[src/rtl/wb_port_arbiter.sv]
// Register-file write-port arbiter: pipeline writeback vs. one buffered MDU result,
// with a forced one-cycle pipeline stall when the buffered result starves.
module wb_port_arbiter #(
  parameter int DATA_W       = 32,
  parameter int ADDR_W       = 5,
  parameter int STARVE_LIMIT = 4
) (
  input  logic              clk,
  input  logic              rst_n,
  input  logic              pipe_we,
  input  logic [ADDR_W-1:0] pipe_rd,
  input  logic [DATA_W-1:0] pipe_wdata,
  input  logic              mdu_valid,
  input  logic [ADDR_W-1:0] mdu_rd,
  input  logic [DATA_W-1:0] mdu_wdata,
  output logic              mdu_ready,
  output logic              pipe_stall,
  output logic              rf_we,
  output logic [ADDR_W-1:0] rf_waddr,
  output logic [DATA_W-1:0] rf_wdata,
  output logic              wb_sel,
  output logic              mdu_drop
);

  typedef enum logic [1:0] {IDLE, WAIT, FORCE} state_t;

  state_t            r_state;
  logic [ADDR_W-1:0] r_buf_rd;
  logic [DATA_W-1:0] r_buf_data;
  logic [2:0]        r_starve_cnt;
  logic              r_rf_we;
  logic [ADDR_W-1:0] r_rf_waddr;
  logic [DATA_W-1:0] r_rf_wdata;
  logic              r_wb_sel;
  logic              r_mdu_drop;

  logic              w_pipe_req;
  logic              w_accept;
  logic [2:0]        w_cnt_nxt;

  // The buffer is full exactly when not IDLE, so readiness is pure state.
  assign mdu_ready  = (r_state == IDLE);
  assign pipe_stall = (r_state == FORCE);
  assign w_pipe_req = pipe_we && (pipe_rd != '0);
  assign w_accept   = mdu_valid && mdu_ready;
  assign w_cnt_nxt  = r_starve_cnt + 3'd1;

  assign rf_we    = r_rf_we;
  assign rf_waddr = r_rf_waddr;
  assign rf_wdata = r_rf_wdata;
  assign wb_sel   = r_wb_sel;
  assign mdu_drop = r_mdu_drop;

  always_ff @(posedge clk or negedge rst_n) begin
    if (!rst_n) begin
      r_state      <= IDLE;
      r_buf_rd     <= '0;
      r_buf_data   <= '0;
      r_starve_cnt <= '0;
      r_rf_we      <= 1'b0;
      r_rf_waddr   <= '0;
      r_rf_wdata   <= '0;
      r_wb_sel     <= 1'b0;
      r_mdu_drop   <= 1'b0;
    end else begin
      r_rf_we    <= 1'b0;
      r_wb_sel   <= 1'b0;
      r_mdu_drop <= 1'b0;
      case (r_state)
        IDLE: begin
          if (w_pipe_req) begin
            r_rf_we    <= 1'b1;
            r_rf_waddr <= pipe_rd;
            r_rf_wdata <= pipe_wdata;
          end
          // rd==0 results are consumed here and never buffered
          if (w_accept && (mdu_rd != '0)) begin
            r_buf_rd     <= mdu_rd;
            r_buf_data   <= mdu_wdata;
            r_starve_cnt <= '0;
            r_state      <= WAIT;
          end
        end
        WAIT: begin
          if (!w_pipe_req) begin
            r_rf_we      <= 1'b1;
            r_rf_waddr   <= r_buf_rd;
            r_rf_wdata   <= r_buf_data;
            r_wb_sel     <= 1'b1;
            r_starve_cnt <= '0;
            r_state      <= IDLE;
          end else begin
            r_rf_we    <= 1'b1;
            r_rf_waddr <= pipe_rd;
            r_rf_wdata <= pipe_wdata;
            if (pipe_rd == r_buf_rd) begin
              // younger pipeline write to the same register supersedes the MDU result
              r_mdu_drop   <= 1'b1;
              r_starve_cnt <= '0;
              r_state      <= IDLE;
            end else begin
              r_starve_cnt <= w_cnt_nxt;
              if (w_cnt_nxt == 3'(STARVE_LIMIT)) r_state <= FORCE;
            end
          end
        end
        FORCE: begin
          r_rf_we      <= 1'b1;
          r_rf_waddr   <= r_buf_rd;
          r_rf_wdata   <= r_buf_data;
          r_wb_sel     <= 1'b1;
          r_starve_cnt <= '0;
          r_state      <= IDLE;
        end
        default: begin
          r_starve_cnt <= '0;
          r_state      <= IDLE;
        end
      endcase
    end
  end

endmodule

[config.mk]
export PLATFORM = ihp-sg13g2
export DESIGN_NAME = wb_port_arbiter
export DESIGN_NICKNAME = d
export VERILOG_FILES = /design/src/rtl/wb_port_arbiter.sv
export SDC_FILE = /design/constraint.sdc
export NUM_CORES = 1
export LEC_CHECK = 0
export BUFFER_PORTS_ARGS = -buffer_cell sg13g2_buf_2
export CAP_MARGIN = 30
export CORE_MARGIN = 18
export CORE_UTILIZATION = 55
export DETAILED_ROUTE_END_ITERATION = 8
export GPL_ROUTABILITY_DRIVEN = 0
export PLACE_DENSITY_LB_ADDON = 0.3
export SYNTH_ARGS = -nofsm -noshare
export SYNTH_HDL_FRONTEND = slang
export SYNTH_SLANG_ARGS = --single-unit
[constraint.sdc]
create_clock -name clk -period 2.2 [get_ports clk]
set_input_delay 0.11 -clock clk [delete_from_list [all_inputs] [get_ports clk]]
set_output_delay 0.11 -clock clk [all_outputs]
set_load 0.05 [all_outputs]
==> flow_metrics.env, run 1 <==
export IMPL_drv_fanout=1
export IMPL_violations="max-fanout violations"
export IMPL_vias=3776
export IMPL_die_w_microns=153.2
export IMPL_post_route_min_period_ns=1.521
export IMPL_initial_core_util_pct=57.13
export IMPL_std_cell_rows=30
export IMPL_yosys_warnings=1
export IMPL_netlist_top_cells_area="dfrbpq_1 53%, mux2_1 8.6%, nor2_1 6.3%"
export IMPL_crit_family="buffers and inverters"
export IMPL_cts_clk_slew_worst_paths_ns=0.03
export IMPL_clk_latency_ns=0.33
export IMPL_yosysSeqAreaShare_pct=53.16
export IMPL_drt_total_wl_microns=17200
export IMPL_taps=0
export IMPL_final_hold_viol_count=0
export IMPL_crit_buf_inv=4
export IMPL_grt_usage_pct=10.20
export IMPL_cts_tree="built"
export IMPL_fin_util_pct=75.05
export IMPL_drive_gt1_share_pct=23.51
export IMPL_syn_num_nets=498
export IMPL_via_per_inst=5.918
export IMPL_tns_ns=0
export IMPL_ant_nets=0
export IMPL_period_share_pct=69.14
export IMPL_die_y_microns=153.2
export IMPL_crit_path_start_kind="input pin"
export IMPL_path_cells="dlygate4sd3_1 -> buf_2 -> or4_1 -> o21ai_1 -> nor2_1 -> buf_1 -> buf_1 -> mux2_1"
export IMPL_synth_area_sq_um=7557
export IMPL_ys_types=26
export IMPL_synth_top_area_share_pct=53.16
export IMPL_setup_ws_ns=0.6788
export IMPL_cts_made_buffers=17
export IMPL_layout_common_cells="121 x buf_2, 82 x dfrbpq_1, 66 x nor2_1"
export IMPL_htreeDepth=4
export IMPL_endpoint_kind="register"
export IMPL_avgSynthCellArea_sq_um=17.99
export IMPL_numPortBuffers=119
export IMPL_cp_required_ns=2.41
export IMPL_slew_headroom_pct=87.15
export IMPL_final_max_slew_viol_count=0
export IMPL_worst_clock_skew_ns=0.003168
export IMPL_synthCells=420
export IMPL_drc=0
export IMPL_dr_pass1_iters=4
export IMPL_final_common_cell="buf_2"
export IMPL_max_freq_mhz=657.4
export IMPL_hp_class="input pin to register"
export IMPL_ios=120
export IMPL_layout_nets=704
export IMPL_grt_first_pass_wirelength_microns=27130
export IMPL_tightest_slew_ns=0.3222
export IMPL_critical_path_max_fanout=8
export IMPL_cpMostUsedCell="buf_1"
export IMPL_cts_resized=0
export IMPL_ir_worst_vdd_mv=6.245
export IMPL_reg2reg_slack_ns=0.72
export IMPL_core_sq_um=13230
export IMPL_wl_per_cell_microns=26.97
export IMPL_cts_sinks=82
export IMPL_ys_seq_elements=82
export IMPL_critPathArrivalTime_ns=1.73
export IMPL_status="complete, but fails checks"
export IMPL_root_buffer="buf_4"
export IMPL_grt_max_degree=17
export IMPL_cellLeakagePower_nw=286.1
export IMPL_drt_iter0_markers=263
export IMPL_grt_pass1_vias=3987
export IMPL_n_antenna_cell=0
export IMPL_yosysTopAreaCell="dfrbpq_1"
export IMPL_p_per_area_nw_per_um2=492.4
export IMPL_antenna_found_initial=0
export IMPL_criticalPathCategory="input pin to register"
export IMPL_drv_cap=0
export IMPL_cts_buffer_depth=2
export IMPL_pre_cts_slack_ns=0.7241
export IMPL_dp_hpwl_microns=12880
export IMPL_critPathMaxStageDelay_ns=0.37
export IMPL_rsz0062_at_grt="false"
export IMPL_grt_overflow=0
export IMPL_cpMaxStageDelayCell="dlygate4sd3_1"
export IMPL_areaGrowthSynthToFinish_pct=31.36
export IMPL_die_area_sq_um=23470
export IMPL_setup_violations=0
export IMPL_p_total_mw=4.888
## registers in the layout (all words and copies together) (netlist names)
signal / count
rf_waddr: 5
r_buf_rd: 5
r_state: 2
mdu_drop: 1
r_buf_data: 32
rf_wdata: 32
rf_we: 1
r_starve_cnt: 3
wb_sel: 1
## stage by stage
stage | hold WS [ns] | std cells | cell area (sq um)
after floorplan | 0.2056 | 420 | 7557
after global placement | 0.2912 | 562 | 8724
after detailed placement | 0.2945 | 562 | 8724
after CTS | 0.009360 | 637 | 9910
after global routing | 0.007909 | 638 | 9927
final | 0.01759 | 638 | 9927
## layout make-up
| type | count | area [sq um] |
|---|---|---|
| sequential | 82 | 4017 |
| fill | 557 | 3300 |
| multi-input combinational | 299 | 3190 |
| timing repair buffer | 217 | 2203 |
| clock buffer | 17 | 391.9 |
| clock inverter | 14 | 76.20 |
| inverter | 9 | 48.99 |
## cell families after synthesis
family | Yosys count | synth area share (%)
compound gates | 50 | 6.218
xor+xnor | 5 | 0.9604
flops | 82 | 53.16
buf+inv | 39 | 4.634
mux | 36 | 8.643
simple gates | 208 | 26.39
## synthesized netlist by cell type, drive strengths merged
master,instances
a21o,3
a21oi,30
and2,1
buf,30
dfrbpq,82
inv,9
mux2,36
nand2,8
nand2b,40
nand3,2
nand3b,1
nor2,66
nor2b,1
nor3,48
nor4,13
o21ai,17
or2,1
or3,26
or4,1
xnor2,5
## path summary, 6_finish.rpt
kind | from | cells past startpoint | to
hold reg to reg | r_buf_data[5] | 2 | rf_wdata[5]
hold / removal | pipe_wdata[29] | 3 | rf_wdata[29]
setup reg to reg | r_state[0] | 5 | r_buf_rd[0]
min in group asynchronous | rst_n | 1 | r_buf_data[30]
max in group asynchronous | rst_n | 4 | r_buf_data[22]
setup / recovery | mdu_rd[3] | 8 | r_buf_rd[0]
## worst min-delay path: stages
cell	delay (ns)
buf_2	0.06
nor2_1	0.09
nor4_2	0.06
## layer usage
metal / wire length, microns / up-vias / global-route usage (%)
Metal3: 6980 / 101 / 14.38
Metal4: 701 / 0 / 0.4706
Metal1: - / 1934 / -
Metal2: 9521 / 1741 / 27.71
Metal5: 0 / - / 0
## timing repair
action / in CTS / in global routing
setup buffers: 0 / 0
hold buffers: 44 / 1
endpoints found under the hold margin: 44 / 1
## report_power, final
| group | switching, mW | total, mW | internal [mW] |
|---|---|---|---|
| logic | 0.691 | 1.19 | 0.500 |
| registers | 0.193 | 2.73 | 2.53 |
| clock network | 0.401 | 0.969 | 0.567 |
(Power assumes the default switching activity.)
==> inputs of run 2 (changes only) <==
Settings changed: ABC_AREA set to 1, CORE_UTILIZATION 55 to 53.
Clock period 2.2 ns to 1.5 ns, I/O delays scaled along.
==> flow_metrics.env, run 2 <==
export IMPL_vias=3702
export IMPL_via_per_inst=5.229
export IMPL_yosysTopAreaCell="dfrbpq_1"
export IMPL_yosys_warnings=1
export IMPL_reg2reg_depth=9
export IMPL_grt_usage_pct=9.326
export IMPL_die_w_microns=153.4
export IMPL_drive_gt1_share_pct=21.75
export IMPL_dp_hpwl_microns=12090
export IMPL_cts_clk_slew_worst_paths_ns=0.04
export IMPL_criticalPathCategory="register to register"
export IMPL_ant_nets=0
export IMPL_crit_path_start_kind="register"
export IMPL_rsz0062_at_grt="false"
export IMPL_hp_class="input pin to register"
export IMPL_max_freq_mhz=833.1
export IMPL_period_share_pct=80.03
export IMPL_final_hold_viol_count=0
export IMPL_initial_core_util_pct=54.97
export IMPL_ys_flop_type="dfrbpq_1"
export IMPL_critical_path_max_fanout=8
export IMPL_cts_made_buffers=17
export IMPL_die_area_sq_um=23520
export IMPL_cts_sinks=82
export IMPL_grt_pass1_vias=3786
export IMPL_drt_total_wl_microns=15770
export IMPL_rr_startpoint="r_state[1]"
export IMPL_wl_metal4_microns=531
export IMPL_n_antenna_cell=0
export IMPL_wl_metal3_microns=6408
export IMPL_drc=0
export IMPL_setup_violations=0
export IMPL_post_cts_setup_buffers=0
export IMPL_layout_common_cells="122 x buf_2, 109 x nand2_1, 95 x inv_1"
export IMPL_r2r_end="rf_wdata[8]"
export IMPL_htreeDepth=4
export IMPL_numPortBuffers=119
export IMPL_ys_types=20
export IMPL_hp_start="pipe_wdata[1]"
export IMPL_violations="max-fanout violations"
export IMPL_cp_required_ns=1.72
export IMPL_grt_max_degree=17
export IMPL_p_per_area_nw_per_um2=802.6
export IMPL_std_cell_rows=30
export IMPL_final_max_slew_viol_count=0
export IMPL_areaGrowthSynthToFinish_pct=30.99
export IMPL_synthCells=487
export IMPL_drt_iter0_markers=206
export IMPL_status="complete, but fails checks"
export IMPL_nFillCells=608
export IMPL_wl_per_cell_microns=22.27
export IMPL_cp_endpoint="rf_wdata[8]"
export IMPL_drv_fanout=1
export IMPL_final_common_cell="buf_2"
export IMPL_layout_nets=774
export IMPL_reg2reg_slack_ns=0.30
export IMPL_taps=0
export IMPL_antenna_found_initial=0
export IMPL_critPathArrivalTime_ns=1.42
export IMPL_cts_resized=0
export IMPL_core_sq_um=13280
export IMPL_grt_overflow=0
export IMPL_endpoint_kind="register"
export IMPL_tns_ns=0
export IMPL_worst_clock_skew_ns=0.002984
export IMPL_drv_cap=0
export IMPL_cellLeakagePower_nw=304.3
export IMPL_grt_first_pass_wirelength_microns=24810
export IMPL_yosysMostFrequentCell="nand2_1"
export IMPL_ys_seq_elements=82
export IMPL_netlist_top_cells_area="dfrbpq_1 55%, nand2_1 11%, nand3_1 9.9%"
export IMPL_slew_headroom_pct=90.75
export IMPL_netlist_top_cells_count="109 x nand2_1, 82 x dfrbpq_1, 81 x inv_1, 80 x nand3_1, 40 x nor2_1"
export IMPL_avgSynthCellArea_sq_um=14.99
export IMPL_syn_num_nets=565
export IMPL_hold_buffers=38
export IMPL_cts_tree="built"
export IMPL_post_route_min_period_ns=1.200
export IMPL_p_total_mw=7.676
export IMPL_synth_area_sq_um=7301
export IMPL_dr_pass1_iters=4
export IMPL_critPathLaunch="r_state[1]"
export IMPL_root_buffer="buf_4"
export IMPL_die_y_microns=153.4
export IMPL_metal2_length_microns=8826
export IMPL_ir_worst_vdd_mv=12.38
export IMPL_synth_top_area_share_pct=55.02
export IMPL_tightest_slew_ns=0.2319
export IMPL_clk_latency_ns=0.33
export IMPL_cts_buffer_depth=2
export IMPL_ios=120
export IMPL_yosysSeqAreaShare_pct=55.02
## run 2: cell types whose count changed after synthesis, sizes merged, moves of 25 or more
cell	change
nand3	+78
nand2b	-40
nand2	+114
nor3	-47
inv	+73
mux2	-34
or3	-26
nor2	-25
## run 2: metrics by stage
| step | area [sq um] | setup WS, ns | util, % | hold WS (ns) | cells |
|---|---|---|---|---|---|
| finish | 9564 | 0.2996 | 72.01 | 0.02085 | 708 |
| global route | 9564 | 0.1495 | 72.01 | 0.004081 | 708 |
| CTS | 9564 | 0.2813 | 72.01 | 0.004091 | 708 |
| detailed placement | 8475 | 0.2995 | 63.81 | 0.2544 | 639 |
| global placement | 8475 | 0.3675 | 63.81 | 0.2511 | 639 |
| floorplan | 7301 | 0.2846 | - | 0.1720 | 487 |
## run 2: layer usage
metal | GRT usage (%) | vias up | part of all wire (%)
Metal2 | 24.97 | 1614 | 56
Metal3 | 13.45 | 78 | 41
Metal4 | 0.3505 | 0 | 3.4
Metal5 | 0 | - | 0
Metal1 | - | 2010 | -
## run 2: final cells by class
cell class | instances | area (sq um) | share of cell area, %
repair buffers | 217 | 2141 | 22.39
clock buffers | 17 | 391.9 | 4.098
flip-flops and latches | 82 | 4017 | 42.00
clock inverters | 14 | 76.20 | 0.7968
inverters | 82 | 451.8 | 4.724
multi-input cells | 296 | 2486 | 25.99
## run 2: worst min path at each step
stage / end / cells past startpoint
finish: rf_wdata[1] / 5
floorplan: mdu_drop / 0
global placement: r_buf_data[28] / 3
global route: rf_wdata[24] / 5
CTS: rf_wdata[27] / 5
detailed placement: r_buf_data[6] / 3
## run 2: power breakdown
part	internal, mW	total, mW	switching [mW]
Sequential	3.89	4.10	0.212
Clock	0.832	1.43	0.596
Combinational	0.691	2.15	1.46
## run 2: worst max-delay path, stage by stage, from the launching register on
cell      delay [ns]
dfrbpq_1        0.20
inv_1           0.04
nor2_1          0.10
inv_1           0.17
nand2_2         0.11
buf_1           0.12
buf_1           0.17
nand2_1         0.09
nand3_1         0.05
nand2_1         0.05
## run 2: cells by family (layout without fill, tap and decap cells)
kind of cell / count (synthesis) / in the layout / synth area share, %
AND/OR/NAND/NOR: 248 / 248 / 27.49
AO/OA/AOI/OAI: 42 / 42 / 5.267
flip-flops: 82 / 82 / 55.02
XOR/XNOR: 4 / 4 / 0.7952
multiplexers: 2 / 2 / 0.4970
buffers and inverters: 109 / 330 / 10.93
==> inputs of run 3 (changes only) <==
Settings changed: ABC_AREA 1 to 0, CORE_UTILIZATION 53 to 48.
Clock period 1.5 ns to 1.1 ns, I/O delays scaled along.
==> flow_metrics.env, run 3 (same netlist as run 1, synthesis figures left out) <==
export IMPL_status="complete, but fails checks"
export IMPL_violations="max-fanout violations"
export IMPL_endpoint_kind="register"
export IMPL_grt_first_pass_wirelength_microns=27480
export IMPL_path_cells="dlygate4sd3_1 -> buf_2 -> or4_1 -> o21ai_1 -> nor2_2 -> buf_4 -> buf_4 -> mux2_1"
export IMPL_finalNonFillerCells=682
export IMPL_worst_clock_skew_ns=0.005914
export IMPL_die_area_sq_um=26070
export IMPL_p_total_mw=10.06
export IMPL_layout_common_cells="136 x buf_2, 81 x dfrbpq_1, 65 x nor2_1"
export IMPL_drc=0
export IMPL_seq_area_sq_um=4019
export IMPL_criticalPathCategory="input pin to register"
export IMPL_power_switching_mw=2.645
export IMPL_post_route_min_period_ns=1.095
export IMPL_areaGrowthSynthToFinish_pct=42.04
export IMPL_combPwrFrac_pct=26.3
export IMPL_crit_family="buffers and inverters"
export IMPL_die_y_microns=161.5
export IMPL_clk_latency_ns=0.34
export IMPL_fin_area_sq_um=10730
export IMPL_critical_path_max_fanout=8
export IMPL_drt_iter0_markers=269
export IMPL_grt_overflow=0
export IMPL_intPower_mw=7.411
export IMPL_final_hold_viol_count=0
export IMPL_wl_per_cell_microns=26.96
export IMPL_ios=120
export IMPL_setup_violations=0
export IMPL_dp_cells=584
export IMPL_vias=3886
export IMPL_cts_sinks=82
export IMPL_std_cell_rows=32
export IMPL_dpl_cell_area_sq_um=9016
export IMPL_multiInputGateArea_sq_um=3253
export IMPL_p_per_area_nw_per_um2=936.8
export IMPL_period_share_pct=99.57
export IMPL_final_max_slew_viol_count=0
export IMPL_dr_pass1_iters=6
export IMPL_ant_nets=0
export IMPL_layout_nets=748
export IMPL_crit_path_start_kind="input pin"
export IMPL_via_per_inst=5.698
export IMPL_drive_gt1_share_pct=29.47
export IMPL_cpMostUsedCell="buf_4"
export IMPL_drv_fanout=1
export IMPL_rsz0062_at_grt="true"
export IMPL_grt_max_degree=17
export IMPL_cts_clk_slew_worst_paths_ns=0.04
export IMPL_drv_cap=0
export IMPL_htreeDepth=4
export IMPL_dp_hpwl_microns=13390
export IMPL_taps=0
export IMPL_p_seq_share_pct=54.2
export IMPL_crit_buf_inv=4
export IMPL_initial_core_util_pct=50.06
export IMPL_cts_tree="built"
export IMPL_numPortBuffers=119
export IMPL_ir_worst_vdd_mv=14.95
export IMPL_final_common_cell="buf_2"
export IMPL_max_freq_mhz=913.0
export IMPL_grt_usage_pct=9.340
export IMPL_p_sw_share_pct=26.30
export IMPL_critPathArrivalTime_ns=1.32
export IMPL_critPathMaxStageDelay_ns=0.36
export IMPL_drt_total_wl_microns=18390
export IMPL_antenna_found_initial=0
export IMPL_die_w_microns=161.5
export IMPL_cts_made_buffers=17
export IMPL_reg2reg_slack_ns=0.02
export IMPL_slew_headroom_pct=90.56
export IMPL_cp_required_ns=1.32
export IMPL_n_antenna_cell=0
export IMPL_grt_pass1_vias=4019
export IMPL_cts_buffer_depth=2
export IMPL_cellLeakagePower_nw=365.4
export IMPL_root_buffer="buf_4"
export IMPL_core_sq_um=15100
export IMPL_hp_class="input pin to register"
export IMPL_pwr_share_clk_pct=19.4
export IMPL_nFillCells=671
export IMPL_cpMaxStageDelayCell="dlygate4sd3_1"
export IMPL_tightest_slew_ns=0.2368
[run 3: timing repair]
item / CTS / global route
pin swaps: 1 / 7
setup buffers: 0 / 10
gates resized for setup: 12 / 28
hold endpoints to repair: 57 / 3
hold buffers: 56 / 3
setup endpoints to repair: 2 / 49
[run 3: cell type report]
cell class	count	share of cell area (%)
repair buffers	261	27.38
multi-input cells	299	30.31
clock inverters	14	0.7099
clock buffers	17	3.651
flip-flops and latches	82	37.44
inverters	9	0.5071
[run 3: tightest hold or removal path: cells and delay by family]
kind                   cells  cell delay (ns)
buffers and inverters      1             0.06
AOI/OAI and AO/OA          1             0.08
and+or+nand+nor            2             0.12
[run 3: metal layers]
layer	up-vias	track usage, %	routed length [microns]
Metal3	105	13.84	7423
Metal1	2028	-	-
Metal4	2	0.06982	484
Metal5	-	0	1
Metal2	1751	24.77	10480
[run 3: through the flow]
step           hold slack, ns  util (%)  setup TNS, ns  setup slack, ns
5_1_grt             0.0004878     71.11        -0.2699         -0.03242
2_1_floorplan          0.1506         -              0          0.08159
6_report             0.006412     71.11              0         0.004709
3_5_place_dp           0.2288     59.72              0         0.001531
3_3_place_gp           0.2254     59.72              0          0.01061
4_1_cts             0.0003676     69.31              0          0.01041
[run 3: power groups by stage]
stage | Combinational (mW) | Clock (mW) | Sequential [mW]
global route | 2.83 | 2.11 | 5.53
detailed placement | 2.37 | 0 | 5.48
global placement | 2.33 | 0 | 5.46
CTS | 2.55 | 1.98 | 5.45
floorplan | 0.987 | 0 | 6.00
finish | 2.65 | 1.95 | 5.45
[run 3: worst paths after layout]
kind | from | depth (start not counted) | end
worst max-delay path | mdu_rd[4] | 8 | r_buf_data[19]
worst min-delay path | pipe_wdata[21] | 4 | rf_wdata[21]
worst max register to register | r_state[0] | 6 | r_buf_data[19]
worst min register to register | r_buf_data[21] | 2 | rf_wdata[21]
max in group asynchronous | rst_n | 4 | rf_wdata[28]
min in group asynchronous | rst_n | 2 | r_state[1]
